## config.mk

```make
export PLATFORM = ihp-sg13g2
export DESIGN_NAME = dmem_dump_unit
export DESIGN_NICKNAME = d
export VERILOG_FILES = /design/src/rtl/dmem_dump_unit.sv
export SDC_FILE = /design/constraint.sdc
export NUM_CORES = 1
export LEC_CHECK = 0
export ABC_AREA = 1
export ABC_CLOCK_PERIOD_IN_PS = 1470
export BUFFER_PORTS_ARGS = -buffer_cell sg13g2_buf_2
export CAP_MARGIN = 25
export CORE_ASPECT_RATIO = 1.5
export CORE_MARGIN = 30
export CORE_UTILIZATION = 25
export CTS_BUF_LIST = sg13g2_buf_16
export CTS_CLUSTER_DIAMETER = 60
export DETAILED_ROUTE_END_ITERATION = 12
export PLACE_DENSITY = 0.46
export SYNTH_ARGS = -nofsm -noshare
export SYNTH_HDL_FRONTEND = slang
export SYNTH_SLANG_ARGS = --single-unit
```

## constraint.sdc

```tcl
create_clock -name clk -period 1.47 [get_ports clk]
set_clock_uncertainty 0.1 [all_clocks]
set_input_delay 0.2205 -clock clk [delete_from_list [all_inputs] [get_ports clk]]
set_output_delay 0.2205 -clock clk [all_outputs]
set_load 0.005 [all_outputs]
```

## src/rtl/dmem_dump_unit.sv

```systemverilog
// Data-memory dump engine: on the end-of-program trap it halts the core and streams DMEM bytes out.
// Optional feature: define DMEM_DUMP_CHECKSUM_EN to append an 8-bit mod-256 sum as a final byte.
module dmem_dump_unit #(
  parameter int          DMEM_SIZE = 1024,
  parameter int          ADDR_W    = 10,
  parameter logic [31:0] TRAP_WORD = 32'h44000300
) (
  input  logic              clk,
  input  logic              rst,
  input  logic [31:0]       instr,
  output logic              halt,
  output logic [ADDR_W-1:0] mem_addr,
  output logic              mem_rd,
  input  logic [7:0]        mem_rdata,
  output logic [7:0]        dout,
  output logic              dout_valid,
  input  logic              dout_ready,
  output logic              done
);

  typedef enum logic [2:0] {
    ST_IDLE,
    ST_READ,
    ST_WAIT,
    ST_SEND,
`ifdef DMEM_DUMP_CHECKSUM_EN
    ST_CSUM,
`endif
    ST_DONE
  } state_t;

  localparam logic [ADDR_W-1:0] LAST_ADDR = ADDR_W'(DMEM_SIZE - 1);

  state_t            r_state, w_state_nxt;
  logic [ADDR_W-1:0] r_addr, w_addr_nxt;
  logic [7:0]        r_dout, w_dout_nxt;
  logic              r_halt, r_rd, r_valid, r_done;
  logic              w_handshake;
`ifdef DMEM_DUMP_CHECKSUM_EN
  logic [7:0]        r_csum, w_csum_nxt;
`endif

  assign w_handshake = r_valid & dout_ready;

  // NOTE: every signal assigned here gets a default first, so no path can infer a latch.
  always_comb begin
    w_state_nxt = r_state;
    w_addr_nxt  = r_addr;
    w_dout_nxt  = r_dout;
`ifdef DMEM_DUMP_CHECKSUM_EN
    w_csum_nxt  = r_csum;
`endif
    case (r_state)
      ST_IDLE: begin
`ifdef DMEM_DUMP_CHECKSUM_EN
        w_csum_nxt = '0;
`endif
        if (instr == TRAP_WORD) begin
          w_state_nxt = ST_READ;
          w_addr_nxt  = '0;
        end
      end
      ST_READ: w_state_nxt = ST_WAIT;
      ST_WAIT: begin
        w_dout_nxt  = mem_rdata;
        w_state_nxt = ST_SEND;
      end
      ST_SEND: begin
        if (w_handshake) begin
`ifdef DMEM_DUMP_CHECKSUM_EN
          w_csum_nxt = r_csum + r_dout;
`endif
          if (r_addr == LAST_ADDR) begin
`ifdef DMEM_DUMP_CHECKSUM_EN
            // The sum must include the byte being accepted on this very edge.
            w_dout_nxt  = r_csum + r_dout;
            w_state_nxt = ST_CSUM;
`else
            w_state_nxt = ST_DONE;
`endif
          end else begin
            w_addr_nxt  = r_addr + ADDR_W'(1);
            w_state_nxt = ST_READ;
          end
        end
      end
`ifdef DMEM_DUMP_CHECKSUM_EN
      ST_CSUM: if (w_handshake) w_state_nxt = ST_DONE;
`endif
      ST_DONE: w_state_nxt = ST_DONE;
      default: w_state_nxt = ST_IDLE;
    endcase
  end

  // Outputs are registered straight from the next state, so they line up with the state they describe.
  // NOTE: sequential state uses non-blocking assignments so all registers update from pre-edge values.
  always_ff @(posedge clk or posedge rst) begin
    if (rst) begin
      r_state <= ST_IDLE;
      r_addr  <= '0;
      r_dout  <= '0;
      r_halt  <= 1'b0;
      r_rd    <= 1'b0;
      r_valid <= 1'b0;
      r_done  <= 1'b0;
    end else begin
      r_state <= w_state_nxt;
      r_addr  <= w_addr_nxt;
      r_dout  <= w_dout_nxt;
      r_halt  <= (w_state_nxt != ST_IDLE);
      r_rd    <= (w_state_nxt == ST_READ);
`ifdef DMEM_DUMP_CHECKSUM_EN
      r_valid <= (w_state_nxt == ST_SEND) || (w_state_nxt == ST_CSUM);
`else
      r_valid <= (w_state_nxt == ST_SEND);
`endif
      r_done  <= (w_state_nxt == ST_DONE);
    end
  end

`ifdef DMEM_DUMP_CHECKSUM_EN
  always_ff @(posedge clk or posedge rst) begin
    if (rst) r_csum <= '0;
    else     r_csum <= w_csum_nxt;
  end
`endif

  assign halt       = r_halt;
  assign mem_addr   = r_addr;
  assign mem_rd     = r_rd;
  assign dout       = r_dout;
  assign dout_valid = r_valid;
  assign done       = r_done;

endmodule

```

## Word-level counts from Yosys, hierarchy flattened

Index checks and enable logic that the tools add are counted.

- Add/sub/neg operators: 1
- Equal/unequal tests: 12
- Muxes and demuxes: 8
- Bitwise gates (word level): 1
- Reductions and logical operators: 4

Operators by type and width:

| cell | count |
|---|---|
| == test 32 x 31 -> 1 bit (second input constant) | 1 |
| two-way mux 10 bit | 3 |
| case mux 10 bit (2 select lines) | 1 |
| case mux 3 bit (5 select lines) | 1 |
| adder 10 x 1 -> 10 bit (second input constant) | 1 |
| == test 10 bit (second input constant) | 1 |
| == test 3 x 2 -> 1 bit (second input constant) | 3 |
| two-way mux 3 bit | 3 |
| == test 3 x 1 -> 1 bit (second input constant) | 2 |
| == test 3 bit (second input constant) | 2 |
| != test 2 bit (second input constant) | 3 |
| AND reduction 4 bit | 1 |
| zero test 3 bit | 1 |
| nonzero test 3 bit | 1 |
| nonzero test 2 bit | 1 |
| bitwise AND 1 bit | 1 |

- Flip-flop bits (word level): 25
- Input port bits: 43
- Output and inout bits: 22
- Word-level logic and storage cells: 33

## Logic depth before layout (Yosys ltp)

Gate-level depths: netlist (run 1).

- Depth in word-level cells: 5
- Mapped depth: 9
- Gate-level depth less buffers: 9

## Least setup slack after synthesis (run 1)

OpenSTA, ideal clock, no wires.

- Path kind: register to register
- Start: register r_addr[0] (netlist: mem_addr[0])
- End: register r_addr[7] (netlist: mem_addr[7])
- Setup time: 117 ps
- Arrival: 1062 ps
- Path slack: 191 ps
- Stages on the path, launching flop included: 10
- Path through: dfrbpq_1 -> nand2_2 -> nor3_2 -> nand4_1 -> nor3_2 -> nand3_1 -> buf_4 -> nand2_2 -> nand2_1 -> nand2_1

- Word-level cells in the longest chain between the ends: 4
- Elaborated cells on any way between the ends: 7
- Classes of those cells: add/sub: 1; eq/ne: 2; mux: 3; reduce/logical: 1

Ends and longest elaborated chain:

| item | RTL line | RTL |
|---|---|---|
| from (decl) | 35 | `logic [ADDR_W-1:0] r_addr, w_addr_nxt;` |
| from (signal assigned) | 108 | `r_addr <= w_addr_nxt;` |
| adder 10 x 1 -> 10 bit | 82 | `w_addr_nxt = r_addr + ADDR_W'(1);` |
| two-way mux 10 bit | 73 | `if (r_addr == LAST_ADDR) begin` |
| two-way mux 10 bit | 69 | `if (w_handshake) begin` |
| case mux 10 bit (2 select lines) | 53 | `case (r_state)` |

Parallel ways exist; a longest one is shown, timed or not. The select of a mux whose other input is x is not followed.
A chain may end at the register's enable or synchronous reset.

## Worst setup path after layout (run 1)

- Start: register r_addr[0] (netlist: mem_addr[0])
- End: register r_addr[8] (netlist: mem_addr[8])

Same word-level chain as after synthesis.

==> summary.txt, run 1 <==
Run status
  • Status: finished clean

Detailed routing
  • DRC: 0
  • Detail Route Antenna Nets: 0
  • Wire length on Metal2: 3090 um
  • DR vias: 1140
  • Per-cell routed wire length: 26.4 um
  • Via/cell ratio: 4.98
  • First-pass DRT Iterations: 3
  • Final wirelength: 6050 um
  • Iter 0 DRT Violations: 36
  • Metal3 wire length: 2930 um
  • Wire length on Metal4: 30 um

CTS
  • CTS tree: done
  • H-tree depth: 2
  • Total CTS buffers: 5
  • Clock transition at path regs: 0.02 ns
  • Clk Tree Root Cell: buf_16
  • Clock latency at the later pin of the worst-skew pair: 0.13 ns
  • Post-CTS Hold Buffers: 0
  • Clk sinks: 24
  • Clock Tree Buf Depth: 2

Setup path
  • Crit-path slowest cell: nor3_1
  • Startpoint Class: flip-flop
  • Crit path DAT: 1.27 ns
  • Critical path type: flip-flop to flip-flop
  • Worst path required time: 1.39 ns
  • Worst path max stage delay: 0.24 ns
  • CP Capture Type: flip-flop
  • Most common cell on crit path: nand2_1
  • Critical-path cell list: buf_1, nand3_1, nor3_1, nand4_1, nand2_1, nand2_1, nor2_1, nand3_1, nand2_1
  • Critical-path maximum fanout: 4

STA
  • Relative slew slack: 89.9%
  • Endpoints failing hold: 0
  • Max-fanout violation count: 0
  • Period utilisation layout: 92.0%
  • Max Slew Vio Count: 0
  • Min cycle time layout: 1.35 ns
  • Worst Tran Pin Value: 0.254 ns
  • F_max: 0.739 GHz
  • Setup WS post-layout: 0.117 ns
  • Total negative slack: 0 ns
  • Final setup vio count: 0

Synth
  • Cell taking the most area after synthesis: dfrbpq_1
  • XOR/XNOR Fraction of Synth Area: 0%
  • Post-synthesis sequential area ratio: 52.3%
  • Mapped Nets: 188
  • Synth top cells by count: nand2_1, dfrbpq_1, inv_1
  • Yosys cell types: 20
  • Syn Area/Cell: 15.5 um^2
  • Main combinational cell family by area after synthesis: simple AND/OR/NAND/NOR gates
  • Synthesized-area fraction occupied by and/or/nand/nor cells: 33.8%
  • Syn. warnings: 1
  • Syn Inst Count: 145
  • Post-synthesis compound-gate area fraction: 1.21%
  • Mapped cell area: 0.00225 mm^2
  • Post-synth top flop: dfrbpq_1
  • Synth area leaders: dfrbpq_1, nand2_1, mux2_1, nand3_1, nor3_1
  • Multiplexer share of the synthesized area: 6.46%
  • Most frequent cell after synthesis: nand2_1
  • Synth top area share: 52.3%
  • Register bit total from synthesis: 24

Global route
  • Initial antenna violation count: 0
  • Total GRT Usage: 3.33%
  • Vias in the first global route: 1222
  • Largest net degree at the start of global routing: 9
  • GRT Residual Overflow: 0
  • First-pass GRT wire length: 8670 um

Layout
  • Area of all sequential standard cells: 0.00118 mm^2
  • Nets: 274
  • Area grow syn2layout: 41.5%
  • Layout fillers: 593
  • Area occupied by multi-input gates: 933 um^2
  • Ant. Diodes: 0
  • Share of cells above drive strength 1: 35.4%

Die
  • Tap Count: 0
  • Die area: 0.0242 mm^2
  • Ports: 65
  • Die width: 137 um
  • Core footprint: 0.00871 mm^2
  • Row cnt: 30
  • Initial Utilization: 25.8%
  • Die H: 176 um

Flow run
  • Total of max-cap violations: 0

Place
  • HPWL after DPL: 5090 um
  • DP Worst Slack: 0.0684 ns
  • Gp weighted congestion: 0.569
  • Port Buf Inserts: 64

Power and ir drop
  • Maximum VDD drop: 10.8 mV
  • Power Dens Cells: 666 mW/mm^2
  • Power Total: 2.12 mW
  • LEAKAGE: 358 nW

Min path
  • Hold WC Path Type: primary input to flip-flop
worst max-delay path, delay by kind of cell, from the launching register on:
kind,cells,cell delay (ns)
buf+inv,1,0.11
flops,1,0.19
simple gates,8,0.83
kinds of logic after synthesis:
group,count (synthesis)
compound gates,3
buf+inv,22
flops,24
mux,8
simple gates,88
report_power, final:
part           switching [mW]  internal, mW
Sequential             0.0369          1.07
Combinational           0.126         0.195
Clock                   0.189         0.495
Total                   0.352          1.76
registers in the layout, summed over array words and instances (netlist names):
| register | cells |
|---|---|
| r_state | 2 |
| done | 1 |
| mem_addr | 10 |
| dout | 8 |
| halt | 1 |
| dout_valid | 1 |
| mem_rd | 1 |
what timing repair did:
item	4_1_cts	5_1_grt
endpoints found under the hold margin	0	0
setup endpoints to repair	0	8
resized for setup	0	5
setup buffers	0	5
metal layers:
metal	part of all wire, %	vias up	track usage [%]
Metal1	-	669	-
Metal2	51	467	7.69
Metal3	48	4	5.84
Metal4	0.50	0	0
Metal5	0	-	0
cell usage in the layout, fill, tap and decap left out:
cell type	instances
nand3b_1	1
dfrbpq_2	3
buf_1	15
buf_8	1
inv_1	17
nor2b_1	4
and2_1	2
nand2_2	2
nor3_1	11
nor2_1	13
buf_16	5
nor4_1	6
buf_2	66
mux2_1	8
nor3_2	2
nand2_1	29
dfrbpq_1	21
a21oi_1	3
inv_2	2
nand3_1	14
nand4_1	3
nand2b_1	1
through the flow:
step | utilization, % | hold WS [ns] | instances | instance area, um^2
floorplan | - | 0.190 | 145 | 2250
global placement | 33.4 | 0.205 | 219 | 2910
detailed placement | 33.4 | 0.209 | 219 | 2910
CTS | 36.0 | 0.172 | 224 | 3130
global route | 36.5 | 0.176 | 229 | 3180
finish | 36.5 | 0.180 | 229 | 3180
cell type report:
type / instances / area share, %
Sequential cell: 24 / 37.2
Timing Repair Buffer: 82 / 23.0
Clock buffer: 5 / 7.13
Multi-Input combinational cell: 99 / 29.3
Inverter: 19 / 3.37
worst paths after layout:
check | from | end | cells after the start | slack, ns
max | mem_addr[0] | mem_addr[8] | 9 | 0.12
min | mem_rdata[7] | dout[7] | 2 | 0.18
max reg2reg | mem_addr[0] | mem_addr[8] | 9 | 0.12
min reg2reg | mem_addr[8] | mem_addr[8] | 2 | 0.21
max in group asynchronous | rst | mem_addr[4] | 3 | 0.67
min in group asynchronous | rst | dout[4] | 2 | 0.28
No activity file was read; power rests on OpenSTA's default activity.
==> inputs of run 2 (changes only) <==
PLACE_DENSITY = 0.48   (was 0.46)
==> run 2 against run 1 <==
Compared with the run above:
- worst setup slack better by 0.015 ns
- total power down 0.25%
- critical path depth unchanged
- core utilization about the same
- sequential power about the same
- final area about the same
- first-iteration DRC count down 28%
- combinational power about the same
==> summary.txt, run 2 (same netlist as run 1, synthesis figures left out) <==
Run status
  • Status: finished clean

STA
  • Max-fanout violation count: 0 (unchanged)
  • Max Slew Vio Count: 0 (unchanged)
  • Setup WS post-layout: 0.132 ns (+0.0151 ns)
  • Period utilisation layout: 91.0% (-1.0 points)
  • Unrepaired setup endpoints after global routing: false
  • Final setup vio count: 0 (unchanged)
  • F_max: 0.748 GHz (+1.1%)
  • Total negative slack: 0 ns (unchanged)
  • Hold slack: 0.180 ns (+0.0000770 ns)
  • Worst Tran Pin Value: 0.233 ns (-0.0210 ns)
  • Min cycle time layout: 1.34 ns (-0.0151 ns)
  • Endpoints failing hold: 0 (unchanged)
  • Relative slew slack: 90.7% (+0.84 points)

CTS
  • Clk Tree Root Cell: buf_16
  • Clk sinks: 24 (unchanged)
  • Clock transition at path regs: 0.02 ns (about the same)
  • Clock latency at the later pin of the worst-skew pair: 0.13 ns (about the same)
  • Clock Tree Buf Depth: 2 (unchanged)
  • H-tree depth: 2 (unchanged)
  • CTS tree: done
  • Total CTS buffers: 5 (unchanged)

Setup path
  • CP top delay family: simple AND/OR/NAND/NOR gates
  • Critical path type: flip-flop to flip-flop
  • CP Capture Type: flip-flop
  • Crit path DAT: 1.26 ns (about the same)
  • RR Startpoint: mem_addr[0]
  • Startpoint Class: flip-flop
  • Critical-path maximum fanout: 4 (unchanged)
  • Worst path required time: 1.39 ns (about the same)
  • Worst path max stage delay: 0.20 ns (-0.04 ns)
  • Reg2reg setup slack: 0.13 ns (+0.02 ns)
  • Crit-path slowest cell: dfrbpq_1
  • Worst Setup SP: mem_addr[0]
  • CP bufs+invs: 1 (unchanged)
  • Critical-path cell list: nand2_2, nor3_2, nand4_1, nor3_2, nand3_1, nand2_2, buf_1, nand2_1, nand2_1

Detailed routing
  • First-pass DRT Iterations: 4 (+1)
  • Iter 0 DRT Violations: 26 (-28%)
  • Metal3 wire length: 2850 um (-2.9%)
  • Per-cell routed wire length: 26.3 um (-0.37%)
  • Wire length on Metal2: 3190 um (+3.1%)
  • Final wirelength: 6060 um (about the same)
  • Via/cell ratio: 5.00 (+0.35%)
  • DR vias: 1149 (+0.79%)
  • Wire length on Metal4: 23 um (-23%)
  • DRC: 0 (unchanged)
  • Detail Route Antenna Nets: 0 (unchanged)

Place
  • Port Buf Inserts: 64 (unchanged)
  • Gp weighted congestion: 0.563 (-1.0%)
  • DP Worst Slack: 0.0491 ns (-0.0194 ns)
  • HPWL after DPL: 5190 um (+2.0%)

Min path
  • Hold WC Path Type: primary input to flip-flop
  • HP Start: mem_rdata[4]

Power and ir drop
  • LEAKAGE: 359 nW (+0.41%)
  • Maximum VDD drop: 3.11 mV (-71%)
  • Power Total: 2.11 mW (-0.25%)
  • Power Dens Cells: 664 mW/mm^2 (-0.31%)

Global route
  • GRT Residual Overflow: 0 (unchanged)
  • Largest net degree at the start of global routing: 9 (unchanged)
  • Initial antenna violation count: 0 (unchanged)
  • Total GRT Usage: 3.41% (+0.077 points)
  • Vias in the first global route: 1211 (-0.90%)
  • First-pass GRT wire length: 8830 um (+1.8%)

Flow run
  • Total of max-cap violations: 0 (unchanged)

Die
  • Die H: 176 um (unchanged)
  • Tap Count: 0 (unchanged)
  • Initial Utilization: 25.8% (unchanged)
  • Row cnt: 30 (unchanged)
  • Core footprint: 0.00871 mm^2 (unchanged)
  • Ports: 65 (unchanged)
  • Die area: 0.0242 mm^2 (unchanged)
  • Die width: 137 um (unchanged)

Layout
  • Commonest non-fill, non-tap cells in the layout: buf_2, nand2_1, dfrbpq_1
  • Final Util: 36.5% (about the same)
  • Most common cell after layout, fill and taps aside: buf_2
  • Nets: 275 (+0.36%)
  • Share of cells above drive strength 1: 33.9% (-1.5 points)
  • Area grow syn2layout: 41.6% (about the same)
  • Max FFs per register: 10 (unchanged)
  • Ant. Diodes: 0 (unchanged)
run 2: changes by cell type in the layout (fill, tap and decap cells not counted), sizes merged:
| cell | previous run | this run |
|---|---|---|
| buf | 87 | 88 |
run 2: final cells by class:
type	instances	area [um^2]
Multi-Input combinational cell	99	933
Sequential cell	24	1180
Inverter	19	107
Timing Repair Buffer	83	738
Clock buffer	5	227
Fill cell	594	5530
run 2: per-stage QoR:
stage / std cells / cell area [um^2]
floorplan: 145 / 2250
global placement: 224 / 2940
detailed placement: 224 / 2940
CTS: 229 / 3170
global route: 230 / 3180
finish: 230 / 3180
run 2: layer usage:
| layer | vias to the layer above | track usage [%] | part of all wire [%] |
|---|---|---|---|
| Metal1 | 669 | - | - |
| Metal2 | 472 | 8.20 | 53 |
| Metal3 | 8 | 5.73 | 47 |
| Metal4 | 0 | 0 | 0.38 |
| Metal5 | - | 0 | 0 |
run 2: worst reg2reg max path, stage delays in order (launching register included):
cell	delay [ns]
dfrbpq_1	0.20
nand2_2	0.07
nor3_2	0.11
nand4_1	0.18
nor3_2	0.11
nand3_1	0.16
nand2_2	0.09
buf_1	0.11
nand2_1	0.05
nand2_1	0.04
run 2: worst paths after layout:
path	endpoint	cells after the start
worst max-delay path	mem_addr[7]	9
worst min-delay path	dout[4]	2
worst max register to register	mem_addr[7]	9
worst min register to register	mem_addr[3]	2
max in group asynchronous	done	3
min in group asynchronous	dout[5]	2
run 2: where the power goes:
group / switching (mW) / internal (mW)
clock: 0.186 / 0.495
sequential: 0.0379 / 1.07
combinational: 0.123 / 0.195
total: 0.347 / 1.76
run 2: timing repair:
action	CTS	global route
endpoints found under the hold margin	0	0
endpoints found under the setup margin	0	1
resized for setup	0	1
hold buffers	0	0
setup buffers	0	1
